[src/rtl/dmem_write_buffer.sv]
// dmem_write_buffer
// Posted-write buffer sitting between the CPU data-memory port and a slower
// handshaked data memory. Stores retire into a small FIFO and drain in the
// background; loads hitting a buffered address are forwarded from the FIFO,
// loads that miss wait for the FIFO to empty and then read memory.
module dmem_write_buffer #(
    parameter int DEPTH  = 4,
    parameter int ADDR_W = 16,
    parameter int DATA_W = 16
) (
    input  logic              clock,
    input  logic              reset,
    input  logic [ADDR_W-1:0] cpu_addr,
    input  logic [DATA_W-1:0] cpu_wdata,
    input  logic              cpu_write,
    input  logic              cpu_read,
    output logic [DATA_W-1:0] cpu_rdata,
    output logic              cpu_stall,
    output logic [ADDR_W-1:0] mem_addr,
    output logic [DATA_W-1:0] mem_wdata,
    output logic              mem_write,
    output logic              mem_read,
    input  logic [DATA_W-1:0] mem_rdata,
    input  logic              mem_ready
);

    localparam int PTR_W = $clog2(DEPTH);
    localparam int CNT_W = PTR_W + 1;

    typedef enum logic [1:0] {
        IDLE,
        DRAIN,
        RD_REQ,
        RD_DONE
    } state_t;

    state_t              state_q, state_d;
    logic [PTR_W-1:0]    head_q, head_d;
    logic [PTR_W-1:0]    tail_q, tail_d;
    logic [CNT_W-1:0]    count_q, count_d;
    logic [ADDR_W-1:0]   ldAddr_q, ldAddr_d;
    logic [DATA_W-1:0]   rdata_q, rdata_d;

    logic [ADDR_W-1:0]   addrMem_q [DEPTH];
    logic [DATA_W-1:0]   dataMem_q [DEPTH];

    logic                push;
    logic                pop;
    logic                full;
    logic                drainActive;
    logic                fwdHit;
    logic [DATA_W-1:0]   fwdData;
    logic [PTR_W-1:0]    scanIdx;

    assign full = (count_q == CNT_W'(DEPTH));

    // Memory-side outputs and the drain engine; driven only from registered state
    always_comb begin
        drainActive = ((state_q == IDLE) || (state_q == DRAIN)) && (count_q != '0);
        mem_write   = drainActive;
        mem_read    = (state_q == RD_REQ);
        mem_addr    = '0;
        mem_wdata   = '0;
        pop         = drainActive && mem_ready;
        if (drainActive) begin
            mem_addr  = addrMem_q[head_q];
            mem_wdata = dataMem_q[head_q];
        end else if (state_q == RD_REQ) begin
            mem_addr = ldAddr_q;
        end
    end

    // Forwarding search: scan oldest to newest so the newest matching entry wins
    always_comb begin
        fwdHit  = 1'b0;
        fwdData = '0;
        scanIdx = head_q;
        for (int k = 0; k < DEPTH; k++) begin
            scanIdx = head_q + PTR_W'(k);
            if ((CNT_W'(k) < count_q) && (addrMem_q[scanIdx] == cpu_addr)) begin
                fwdHit  = 1'b1;
                fwdData = dataMem_q[scanIdx];
            end
        end
    end

    // Control FSM: store acceptance, load forwarding/miss handling, CPU-side outputs
    always_comb begin
        state_d   = state_q;
        ldAddr_d  = ldAddr_q;
        rdata_d   = rdata_q;
        cpu_stall = 1'b0;
        cpu_rdata = '0;
        push      = 1'b0;
        case (state_q)
            IDLE: begin
                if (cpu_write) begin
                    if (full) begin
                        cpu_stall = 1'b1;
                    end else begin
                        push = 1'b1;
                    end
                end else if (cpu_read) begin
                    if (fwdHit) begin
                        cpu_rdata = fwdData;
                    end else begin
                        cpu_stall = 1'b1;
                        ldAddr_d  = cpu_addr;
                        state_d   = (count_q != '0) ? DRAIN : RD_REQ;
                    end
                end
            end
            DRAIN: begin
                cpu_stall = 1'b1;
                if (count_q == '0) begin
                    state_d = RD_REQ;
                end
            end
            RD_REQ: begin
                cpu_stall = 1'b1;
                if (mem_ready) begin
                    rdata_d = mem_rdata;
                    state_d = RD_DONE;
                end
            end
            RD_DONE: begin
                cpu_rdata = rdata_q;
                state_d   = IDLE;
            end
            default: begin
                state_d = IDLE;
            end
        endcase
    end

    // FIFO pointer and occupancy bookkeeping; a simultaneous push and pop leaves count unchanged
    always_comb begin
        head_d  = head_q;
        tail_d  = tail_q;
        count_d = count_q + CNT_W'(push) - CNT_W'(pop);
        if (push) begin
            tail_d = tail_q + PTR_W'(1);
        end
        if (pop) begin
            head_d = head_q + PTR_W'(1);
        end
    end

    // Control state register; reset drops any outstanding request and discards buffered writes
    always_ff @(posedge clock or posedge reset) begin
        if (reset) begin
            state_q  <= IDLE;
            head_q   <= '0;
            tail_q   <= '0;
            count_q  <= '0;
            ldAddr_q <= '0;
            rdata_q  <= '0;
        end else begin
            state_q  <= state_d;
            head_q   <= head_d;
            tail_q   <= tail_d;
            count_q  <= count_d;
            ldAddr_q <= ldAddr_d;
            rdata_q  <= rdata_d;
        end
    end

    // FIFO storage; contents are only meaningful under count, so no reset is needed
    always_ff @(posedge clock) begin
        if (push) begin
            addrMem_q[tail_q] <= cpu_addr;
            dataMem_q[tail_q] <= cpu_wdata;
        end
    end

endmodule

[config.mk]
export PLATFORM = asap7
export DESIGN_NAME = dmem_write_buffer
export DESIGN_NICKNAME = d
export VERILOG_FILES = /design/src/rtl/dmem_write_buffer.sv
export SDC_FILE = /design/constraint.sdc
export NUM_CORES = 1
export LEC_CHECK = 0
export BUFFER_PORTS_ARGS = -buffer_cell BUFx3_ASAP7_75t_R
export CAP_MARGIN = 0
export CORE_UTILIZATION = 45
export CORNER = TC
export CTS_CLUSTER_SIZE = 14
export DETAILED_ROUTE_END_ITERATION = 6
export MAX_ROUTING_LAYER = M5
export PLACE_DENSITY_LB_ADDON = 0.05
export SYNTH_ARGS = -nofsm -noshare
export SYNTH_HDL_FRONTEND = slang
export SYNTH_SLANG_ARGS = --single-unit
export TNS_END_PERCENT = 50
[constraint.sdc]
# times in ps, capacitances in fF
create_clock -name clock -period 400 [get_ports clock]
set_input_delay 20 -clock clock [delete_from_list [all_inputs] [get_ports clock]]
set_output_delay 20 -clock clock [all_outputs]
set_load 5 [all_outputs]
==> results of run 1 <==
==> repair_timing <==
action / 4_1_cts / 5_1_grt
hold buffers: 193 / 3
pin swaps: 7 / 9
setup buffers: 3 / 0
endpoints found under the setup margin: 63 / 63
endpoints found under the hold margin: 202 / 6
gates cloned: 3 / 0
resized for setup: 29 / 9
==> worst reg2reg max path: cells and delay by family (launching register included) <==
family                 cells  stage delay (ps)
AND/OR/NAND/NOR            5              174
AO/OA/AOI/OAI              4              143
buffers and inverters      3               83
flip-flops                 1               65
==> cells in the final DEF, fill, tap and decap left out, drive strengths merged, types with 6 or more instances in the layout <==
cell | synthesis | layout
OR4 | 12 | 12
NAND3 | 6 | 6
AOI211 | 10 | 10
AND2 | 130 | 130
NOR3 | 12 | 12
BUF | 132 | 563
OAI22 | 24 | 24
DFFASRHQN | 41 | 41
XNOR2 | 39 | 39
INV | 99 | 106
OA21 | 129 | 129
OR3 | 21 | 21
NOR2 | 144 | 145
DFFHQN | 128 | 128
TIEHI | 1 | 41
AO21 | 262 | 262
NAND2 | 128 | 129
AO211 | 10 | 10
OR5 | 15 | 15
OR2 | 9 | 9
OA211 | 75 | 75
AND3 | 22 | 22
AOI22 | 9 | 9
OAI21 | 15 | 15
AOI21 | 26 | 26
AO221 | 22 | 22
==> cell families (layout without fill, tap and decap cells) <==
group | Yosys count | after routing | share of synthesized area
AOI/OAI and AO/OA | 599 | 599 | 0.3454
xor gates and xnor gates | 44 | 44 | 0.03793
adders and majority gates | 1 | 1 | 0.001097
buffers and inverters | 231 | 672 | 0.07947
DFF | 169 | 169 | 0.2842
other | 1 | 41 | 0.0002351
and+or+nand+nor | 509 | 511 | 0.2517
==> stage by stage <==
stage               setup slack [ps]  setup TNS (ps)
floorplan                     -60.37           -1690
global placement              -83.07           -2433
detailed placement            -87.21           -2586
CTS                           -179.9           -4776
global route                  -199.4           -5677
finish                        -181.8           -4915
==> power by group through the flow <==
| stage | clock (mW) | sequential, mW | combinational (mW) |
|---|---|---|---|
| floorplan | 0 | 1.19 | 2.93 |
| global placement | 0 | 1.20 | 3.90 |
| detailed placement | 0 | 1.20 | 3.92 |
| CTS | 0.502 | 1.18 | 4.05 |
| global route | 0.519 | 1.19 | 4.24 |
| finish | 0.497 | 1.18 | 4.09 |
==> worst paths after layout <==
kind | startpoint | endpoint | slack [ps] | cells after the start
setup / recovery | head_q[0] | cpu_stall | -182 | 12
hold reg to reg | ldAddr_q[14] | ldAddr_q[14] | 60 | 1
max in group asynchronous | reset | ldAddr_q[11] | 338 | 6
min in group asynchronous | reset | rdata_q[9] | 15 | 6
setup reg to reg | head_q[0] | ldAddr_q[0] | -87 | 12
hold / removal | cpu_wdata[1] | dataMem_q[1][1] | 7 | 5
==> cell type report <==
class / instances / area (µm²)
fill: 2351 / 174.8
multi-input combinational: 1155 / 118.9
sequential: 169 / 52.87
timing repair buffer: 541 / 47.33
clock buffer: 22 / 4.870
inverter: 99 / 4.432
tap: 150 / 4.374
tie: 41 / 1.793
clock inverter: 9 / 1.662
timing repair inverter: 1 / 0.05832
==> state kept, by name (all words and copies together), names as in the netlist <==
register	cells
head_q	2
tail_q	2
dataMem_q	64
count_q	3
state_q	2
ldAddr_q	16
addrMem_q	64
rdata_q	16
==> per-layer routing <==
layer  vias to the layer above  part of all wire  GRT usage
M7                           -                 0          -
M6                           0                 0          -
M5                           0             0.014    0.02190
M4                          74              0.10    0.04126
M3                         852              0.42     0.2174
M2                        8939              0.46     0.3510
M1                        6297                 -          -
==> impl_metrics.py, run 1 <==
metrics = {
    "floorplan": {
        "dieArea_um2": 498.7,
        "die_w_um": 22.33,
        "num_rows": 75,
        "chipHeight_um": 22.33,
        "core_um2": 411.2,
        "start_util": 0.4524,
        "io_pins": 104,
    },
    "setup_path": {
        "arrival_ps": 562,
        "path_buf_inv": 4,
        "cp_top_family": "simple AND/OR/NAND/NOR gates",
        "cpPeakStageDelay_ps": 65,
        "path_max_fanout": 18,
        "cpMaxStageDelayCell": "DFFASRHQNx1",
        "start_kind": "flop",
        "cp_cell_sequence": "BUFx6f, BUFx6f, NAND2x1, OA211x2, AO21x1, AO222x2, OR5x1, OR4x2, AND4x2, BUFx6f, AO22x2, BUFx3",
        "cp-end-kind": "output pin",
        "cpMostUsedCell": "BUFx6f",
        "worstSetupPathType": "reg -> out",
        "required_ps": 380,
    },
    "synth": {
        "synth_top_area_share": 0.2006,
        "yosys.area.top_type": "DFFHQNx1",
        "async_reset_ff_frac": 0.2426,
        "synthTopCellsByArea": "DFFHQNx1 20%, AO21x1 12%, DFFASRHQNx1 8.4%, OA21x2 7.1%, NOR2x1 6.7%",
        "yosysMostFrequentCell": "AO21x1",
        "synthDistinctLibCells": 44,
        "ys_seq_area_frac": 0.2842,
        "synth_area_um2": 186.0,
        "syn_area_per_cell_um2": 0.1197,
        "yosysWarnings": 1,
        "synth-seq-cells": 169,
        "synth_cells": 1554,
        "synth-main-ff-cell": "DFFHQNx1",
        "synth_commonest_cells": "254 x AO21x1, 143 x NOR2x1, 130 x AND2x2, 129 x OA21x2, 128 x DFFHQNx1",
    },
    "placement": {
        "dp_cells": 1954,
        "numPortBuffers": 103,
        "detailed_place_hpwl_um": 3947,
        "globalplace.congestion": 0.6738,
        "placed_cell_area_um2": 213.6,
    },
    "route": {
        "route.detailed.drc": 0,
        "routed_wl_um": 5345,
        "wl_per_cell_um": 2.444,
        "dr_total_vias": 16160,
        "dr_wl_m4_um": 550,
        "m2Wirelength_um": 2478,
        "wl_m3_um": 2243,
        "vias_per_cell": 7.390,
        "dr.pass1.iters": 4,
        "ant_nets": 0,
        "drtIter0Drc": 348,
    },
    "sta": {
        "final-hold-violation-count": 0,
        "min_period_over_period": 1.455,
        "drv_slew": 0,
        "rsz0062_at_grt": "yes",
        "tightest_slew_ps": 149.9,
        "setup_violations": 53,
        "finalCriticalPeriod_ps": 581.8,
        "setup_slack_ps": -181.8,
        "holdWs_ps": 7.225,
        "skew_ps": 10.04,
        "max_clock_freq_mhz": 1719,
        "relSlewSlack": 0.5316,
    },
    "job": {
        "maxCapViolations": 0,
    },
    "layout": {
        "layout-drive-gt1-share": 0.4948,
        "final_net_count": 2079,
        "final_cells": 2187,
        "fin_util": 0.5748,
        "area_growth_pct": 27.03,
        "stdcell_area_um2": 236.3,
        "diodes": 0,
    },
    "clock_tree": {
        "h-tree-depth": 4,
        "cts_made_buffers": 17,
        "clk_pin_slew_ps": 20,
        "cts_tree": "done",
        "clock-sinks": 169,
        "clk_latency_ps": 96,
        "cts.path.max_buffers": 2,
        "cts-root-buf": "BUFx4",
    },
    "global_routing": {
        "grt_pass1_wl_um": 7937,
        "grt_pass1_vias": 13820,
        "grt_overflow": 0,
        "track_usage": 0.1669,
        "grt_max_degree": 64,
    },
    "power": {
        "combPwrFrac": 0.709,
        "p_sw_mw": 2.381,
        "clock_power_share": 0.086,
        "switching_share": 0.4130,
        "seqPwrFrac": 0.204,
        "power_mw": 5.764,
        "p_int_mw": 3.383,
        "irDropWorstVdd_v": 0.008532,
        "power_leakage_nw": 202.7,
        "powerDensity_nw_per_um2": 24390,
    },
    "run_status": {
        "status": "complete, but fails checks",
        "violations": "setup timing",
    },
    "worst_hold_path": {
        "worstHoldPathType": "in -> reg",
    },
}
Note: power is estimated with default switching activity, not from simulation.
==> run 2, diff against run 1 <==
- CORE_ASPECT_RATIO: default -> 2
==> run 2 against run 1 <==
Compared with the run above:
- highest routed layer unchanged
- the run still ends with setup timing unresolved
- wire length decreased by 3.4%
- largest cell class unchanged
- final cell count increased by 1.8%
- critical path depth rose by 1
- first-iteration DRC count down 2.9%
- sequential share of layout area fell by 0.65 points
- count of clock-buffer cells in the layout fell by 3
- core utilization increased by 1.9 points
- design area increased by 3.0%
==> impl_metrics.py, run 2 (same netlist as run 1, synthesis figures left out) <==
metrics = {
    "sta": {
        "relSlewSlack": 0.5436,
        "setup_violations": 51,
        "min_period_over_period": 1.418,
        "drv_slew": 0,
        "rsz0062_at_grt": "yes",
        "final-hold-violation-count": 0,
        "holdWs_ps": 3.339,
        "finalCriticalPeriod_ps": 567.3,
        "setup_tns_ps": -4988,
        "setup_slack_ps": -167.3,
        "tightest_slew_ps": 146.0,
        "skew_ps": 8.106,
        "max_clock_freq_mhz": 1763,
    },
    "global_routing": {
        "track_usage": 0.1609,
        "grt_max_degree": 65,
        "grt_overflow": 0,
        "grt_pass1_vias": 14390,
        "grt_pass1_wl_um": 7820,
    },
    "floorplan": {
        "num_rows": 106,
        "core_um2": 409.6,
        "start_util": 0.4542,
        "dieArea_um2": 503.6,
        "die_w_um": 16.38,
        "io_pins": 104,
        "chipHeight_um": 30.75,
    },
    "clock_tree": {
        "cts.path.max_buffers": 2,
        "clk_pin_slew_ps": 17,
        "clk_latency_ps": 83,
        "h-tree-depth": 4,
        "clock-sinks": 169,
        "cts-root-buf": "BUFx8",
        "cts_tree": "done",
        "cts_made_buffers": 17,
    },
    "setup_path": {
        "required_ps": 380,
        "start_kind": "flop",
        "cp-end-kind": "output pin",
        "worstSetupPathType": "reg -> out",
        "path_max_fanout": 8,
        "arrival_ps": 547,
    },
    "route": {
        "drtIter0Drc": 338,
        "wl_m3_um": 2579,
        "dr_total_vias": 15860,
        "vias_per_cell": 7.124,
        "route.detailed.drc": 0,
        "dr.pass1.iters": 4,
        "ant_nets": 0,
        "top_layer": "M5",
        "m2Wirelength_um": 2098,
        "routed_wl_um": 5164,
        "wl_per_cell_um": 2.320,
        "dr_wl_m4_um": 407,
    },
    "placement": {
        "placed_cell_area_um2": 214.5,
        "numPortBuffers": 103,
        "dp_cells": 2009,
        "pre_cts_ws_ps": -84.75,
        "detailed_place_hpwl_um": 3677,
        "globalplace.congestion": 0.6557,
    },
    "layout": {
        "layout-drive-gt1-share": 0.4906,
        "reg_top3": "addrMem_q: 64 flops, dataMem_q: 64 flops",
        "final_net_count": 2055,
        "diodes": 0,
        "layout_common_cells": "288 x BUFx3, 246 x AO21x1, 151 x BUFx2, 142 x NOR2x1, 129 x OA21x2",
        "fin_util": 0.5942,
        "layout_commonest_cell": "BUFx3",
        "area_growth_pct": 30.82,
        "stdcell_area_um2": 243.4,
        "final_cells": 2226,
        "fillers": 2222,
    },
    "worst_hold_path": {
        "worstHoldPathType": "in -> reg",
    },
    "run_status": {
        "violations": "setup timing",
        "status": "complete, but fails checks",
    },
    "power": {
        "powerDensity_nw_per_um2": 24950,
        "irDropWorstVdd_v": 0.007367,
        "power_mw": 6.073,
        "power_leakage_nw": 212.5,
    },
    "job": {
        "maxCapViolations": 0,
    },
}
[run 2: per-layer routing]
metal | vias to the layer above | GRT usage
M1 | 6250 | -
M2 | 8781 | 0.2951
M3 | 771 | 0.2573
M4 | 57 | 0.02581
M5 | 0 | 0.02040
M6 | 0 | -
M7 | - | -
[run 2: worst paths after layout]
| kind | cells after the start | to | from | slack, ps |
|---|---|---|---|---|
| max in group asynchronous | 5 | ldAddr_q[3] | reset | 340 |
| min | 4 | addrMem_q[1][2] | cpu_addr[2] | 3 |
| min in group asynchronous | 5 | rdata_q[7] | reset | 8 |
| min reg2reg | 1 | ldAddr_q[14] | ldAddr_q[14] | 60 |
| max reg2reg | 14 | ldAddr_q[9] | head_q[0] | -97 |
| max | 13 | cpu_rdata[14] | head_q[0] | -167 |
[run 2: final cells by class]
| type | instances | area [µm²] | area share |
|---|---|---|---|
| clock buffer | 19 | 5.949 | 0.02444 |
| clock inverter | 13 | 2.858 | 0.01174 |
| inverter | 99 | 4.432 | 0.01821 |
| multi-input combinational | 1155 | 119.4 | 0.4904 |
| sequential | 169 | 52.87 | 0.2172 |
| tap | 212 | 6.182 | 0.02540 |
| tie | 41 | 1.793 | 0.007369 |
| timing repair buffer | 518 | 49.92 | 0.2051 |
[run 2: critical path, stage by stage, from the launching register on]
cell	delay [ps]
DFFASRHQNx1	59
BUFx6f	28
BUFx12f	25
BUFx12f	19
NAND2x1	10
OA211x2	39
OA21x2	27
OR5x1	46
OR5x1	49
OR4x1	49
AND4x2	33
OR3x1	32
OAI22x1	15
BUFx3	30
[run 2: power breakdown]
group	switching (mW)	total [mW]	internal [mW]
Combinational	1.96	4.29	2.33
Clock	0.258	0.602	0.344
Sequential	0.225	1.19	0.960
Total	2.44	6.07	3.63
[run 2: repair_timing]
item / in CTS / in global routing
resized for setup: 119 / 27
hold buffers: 150 / 1
gates cloned: 12 / 1
endpoints found under the hold margin: 196 / 1
setup endpoints to repair: 57 / 55
pin swaps: 25 / 22
setup buffers: 14 / 8
==> run 3, diff against run 2 <==
- BUFFER_PORTS_ARGS: -buffer_cell BUFx3_ASAP7_75t_R -> -buffer_cell BUFx2_ASAP7_75t_R
- CELL_PAD_IN_SITES_DETAIL_PLACEMENT: default -> 0
- CELL_PAD_IN_SITES_GLOBAL_PLACEMENT: default -> 2
- CORE_MARGIN: default -> 1
- CORE_UTILIZATION: 45 -> 36
==> run 3 against run 2 <==
Compared with the run above:
- the flow still finishes with violations (setup timing)
- register-to-register slack got worse by 31 ps
- clock skew decreased by 0.56 ps
- wire length increased by 14%
- design area decreased by 0.63%
- critical endpoint is now cpu_rdata[11]
- largest cell class unchanged
- largest power group unchanged
==> impl_metrics.py, run 3 (same netlist as run 1, synthesis figures left out) <==
metrics = {
    "sta": {
        "drv_slew": 0,
        "relSlewSlack": 0.4261,
        "min_period_over_period": 1.444,
        "finalCriticalPeriod_ps": 577.5,
        "skew_ps": 7.545,
        "setup_tns_ps": -5381,
        "max_clock_freq_mhz": 1732,
        "setup_slack_ps": -177.5,
        "setup_violations": 49,
        "final-hold-violation-count": 0,
        "rsz0062_at_grt": "yes",
        "tightest_slew_ps": 183.6,
    },
    "setup_path": {
        "worstSetupPathType": "reg -> out",
        "arrival_ps": 557,
        "rr_startpoint": "head_q[0]",
        "path_max_fanout": 9,
        "cpPeakStageDelay_ps": 64,
        "reg2reg_to": "ldAddr_q[3]",
        "reg2reg_slack_ps": -128,
        "r2r_cells": 16,
        "cp-end-kind": "output pin",
        "start_kind": "flop",
        "cp_cell_sequence": "BUFx6f, BUFx12f, BUFx12f, BUFx3, NAND2x1, OA211x2, AOI21x1, XNOR2x2, OR3x1, OR4x2, NOR2x2, AO221x1, AO21x2, BUFx6f",
        "required_ps": 380,
        "cpMaxStageDelayCell": "DFFASRHQNx1",
        "critPathLaunch": "head_q[0]",
    },
    "power": {
        "powerDensity_nw_per_um2": 24530,
        "seqPwrFrac": 0.199,
        "combPwrFrac": 0.705,
        "clock_power_share": 0.096,
        "p_int_mw": 3.535,
        "p_sw_mw": 2.398,
        "power_leakage_nw": 210.8,
        "switching_share": 0.4041,
        "irDropWorstVdd_v": 0.007774,
    },
    "placement": {
        "globalplace.congestion": 0.7169,
        "dp_cells": 2063,
        "numPortBuffers": 103,
        "detailed_place_hpwl_um": 4612,
        "pre_cts_ws_ps": -104.8,
    },
    "route": {
        "ant_nets": 0,
        "dr_total_vias": 15720,
        "wl_per_cell_um": 2.613,
        "vias_per_cell": 6.950,
        "dr.pass1.iters": 4,
        "drtIter0Drc": 320,
        "route.detailed.drc": 0,
        "routed_wl_um": 5907,
    },
    "clock_tree": {
        "cts_tree": "done",
        "clk_pin_slew_ps": 15,
        "h-tree-depth": 4,
        "cts.path.max_buffers": 2,
        "cts_made_buffers": 17,
        "clk_latency_ps": 83,
        "cts-root-buf": "BUFx8",
        "clock-sinks": 169,
    },
    "global_routing": {
        "grt_pass1_vias": 14660,
        "grt_max_degree": 51,
        "grt_pass1_wl_um": 8568,
        "grt_overflow": 0,
        "track_usage": 0.1497,
    },
    "layout": {
        "fin_util": 0.4733,
        "final_net_count": 2066,
        "final_cells": 2261,
        "layout-drive-gt1-share": 0.4933,
        "layout_commonest_cell": "AO21x1",
        "multiInputGateArea_um2": 119.4,
        "reg_top3": "addrMem_q: 64 flops, dataMem_q: 64 flops",
        "register_area_um2": 52.87,
        "layout_common_cells": "245 x AO21x1, 236 x BUFx3, 221 x BUFx2, 142 x NOR2x1, 129 x OA21x2",
        "fillers": 2808,
        "diodes": 0,
        "area_growth_pct": 29.99,
    },
    "floorplan": {
        "io_pins": 104,
        "dieArea_um2": 617.1,
        "start_util": 0.3641,
        "core_um2": 511.0,
        "die_w_um": 18.07,
        "chipHeight_um": 34.15,
        "num_rows": 118,
    },
    "worst_hold_path": {
        "worstHoldPathType": "in -> reg",
        "min_path_cells": 4,
        "holdPathEnd": "ldAddr_q[2]",
        "min_from": "cpu_addr[2]",
    },
    "run_status": {
        "violations": "setup timing",
        "status": "complete, but fails checks",
    },
    "job": {
        "maxCapViolations": 0,
    },
}
## run 3: cell type report
| type | instances | area share |
|---|---|---|
| sequential | 169 | 0.2186 |
| multi-input combinational | 1156 | 0.4937 |
| clock buffer | 24 | 0.02599 |
| clock inverter | 8 | 0.003919 |
| timing repair buffer | 528 | 0.2035 |
| tie | 41 | 0.007416 |
| tap | 236 | 0.02846 |
| inverter | 99 | 0.01833 |
## run 3: layer usage
metal	up-vias	share of wire	routed length, µm	track usage
M2	8850	0.33	1972	0.2067
M1	6273	-	-	-
M5	0	0.023	134	0.02489
M6	0	0	0	-
M4	60	0.039	231	0.01588
M3	532	0.60	3568	0.2958
M7	-	0	0	-
## run 3: through the flow
stage / area, µm² / hold slack [ps] / power [mW]
floorplan: 188.6 / 28.20 / 4.121
detailed placement: 217.1 / 47.43 / 5.100
CTS: 239.8 / 0.1269 / 5.895
global placement: 217.1 / 47.56 / 5.088
global route: 241.8 / 3.379 / 6.139
finish: 241.8 / 6.285 / 5.933
## run 3: critical path, delay by kind of cell (launching register included)
| kind | cells | cell delay [ps] |
|---|---|---|
| and+or+nand+nor | 4 | 137 |
| buffers and inverters | 5 | 110 |
| AOI/OAI and AO/OA | 4 | 114 |
| xor gates and xnor gates | 1 | 37 |
| DFF | 1 | 64 |
## run 3: how the worst max path moves through the flow
stage | endpoint | slack (ps)
floorplan | cpu_rdata[10] | -60
global placement | cpu_rdata[11] | -101
detailed placement | cpu_rdata[9] | -105
CTS | cpu_rdata[14] | -178
global route | cpu_rdata[11] | -190
finish | cpu_rdata[11] | -177
## run 3: what timing repair did
| item | 4_1_cts | 5_1_grt |
|---|---|---|
| gates cloned | 5 | 0 |
| hold buffers | 141 | 0 |
| endpoints found under the hold margin | 178 | 0 |
| setup buffers | 12 | 9 |
| resized for setup | 108 | 31 |
| setup endpoints to repair | 62 | 61 |
| pin swaps | 31 | 29 |
## run 3: power groups by stage
| stage | logic (mW) | clock network (mW) | registers, mW |
|---|---|---|---|
| 2_1_floorplan | 2.93 | 0 | 1.19 |
| 3_3_place_gp | 3.89 | 0 | 1.20 |
| 3_5_place_dp | 3.90 | 0 | 1.20 |
| 4_1_cts | 4.13 | 0.577 | 1.18 |
| 5_1_grt | 4.35 | 0.590 | 1.20 |
| 6_report | 4.18 | 0.568 | 1.18 |
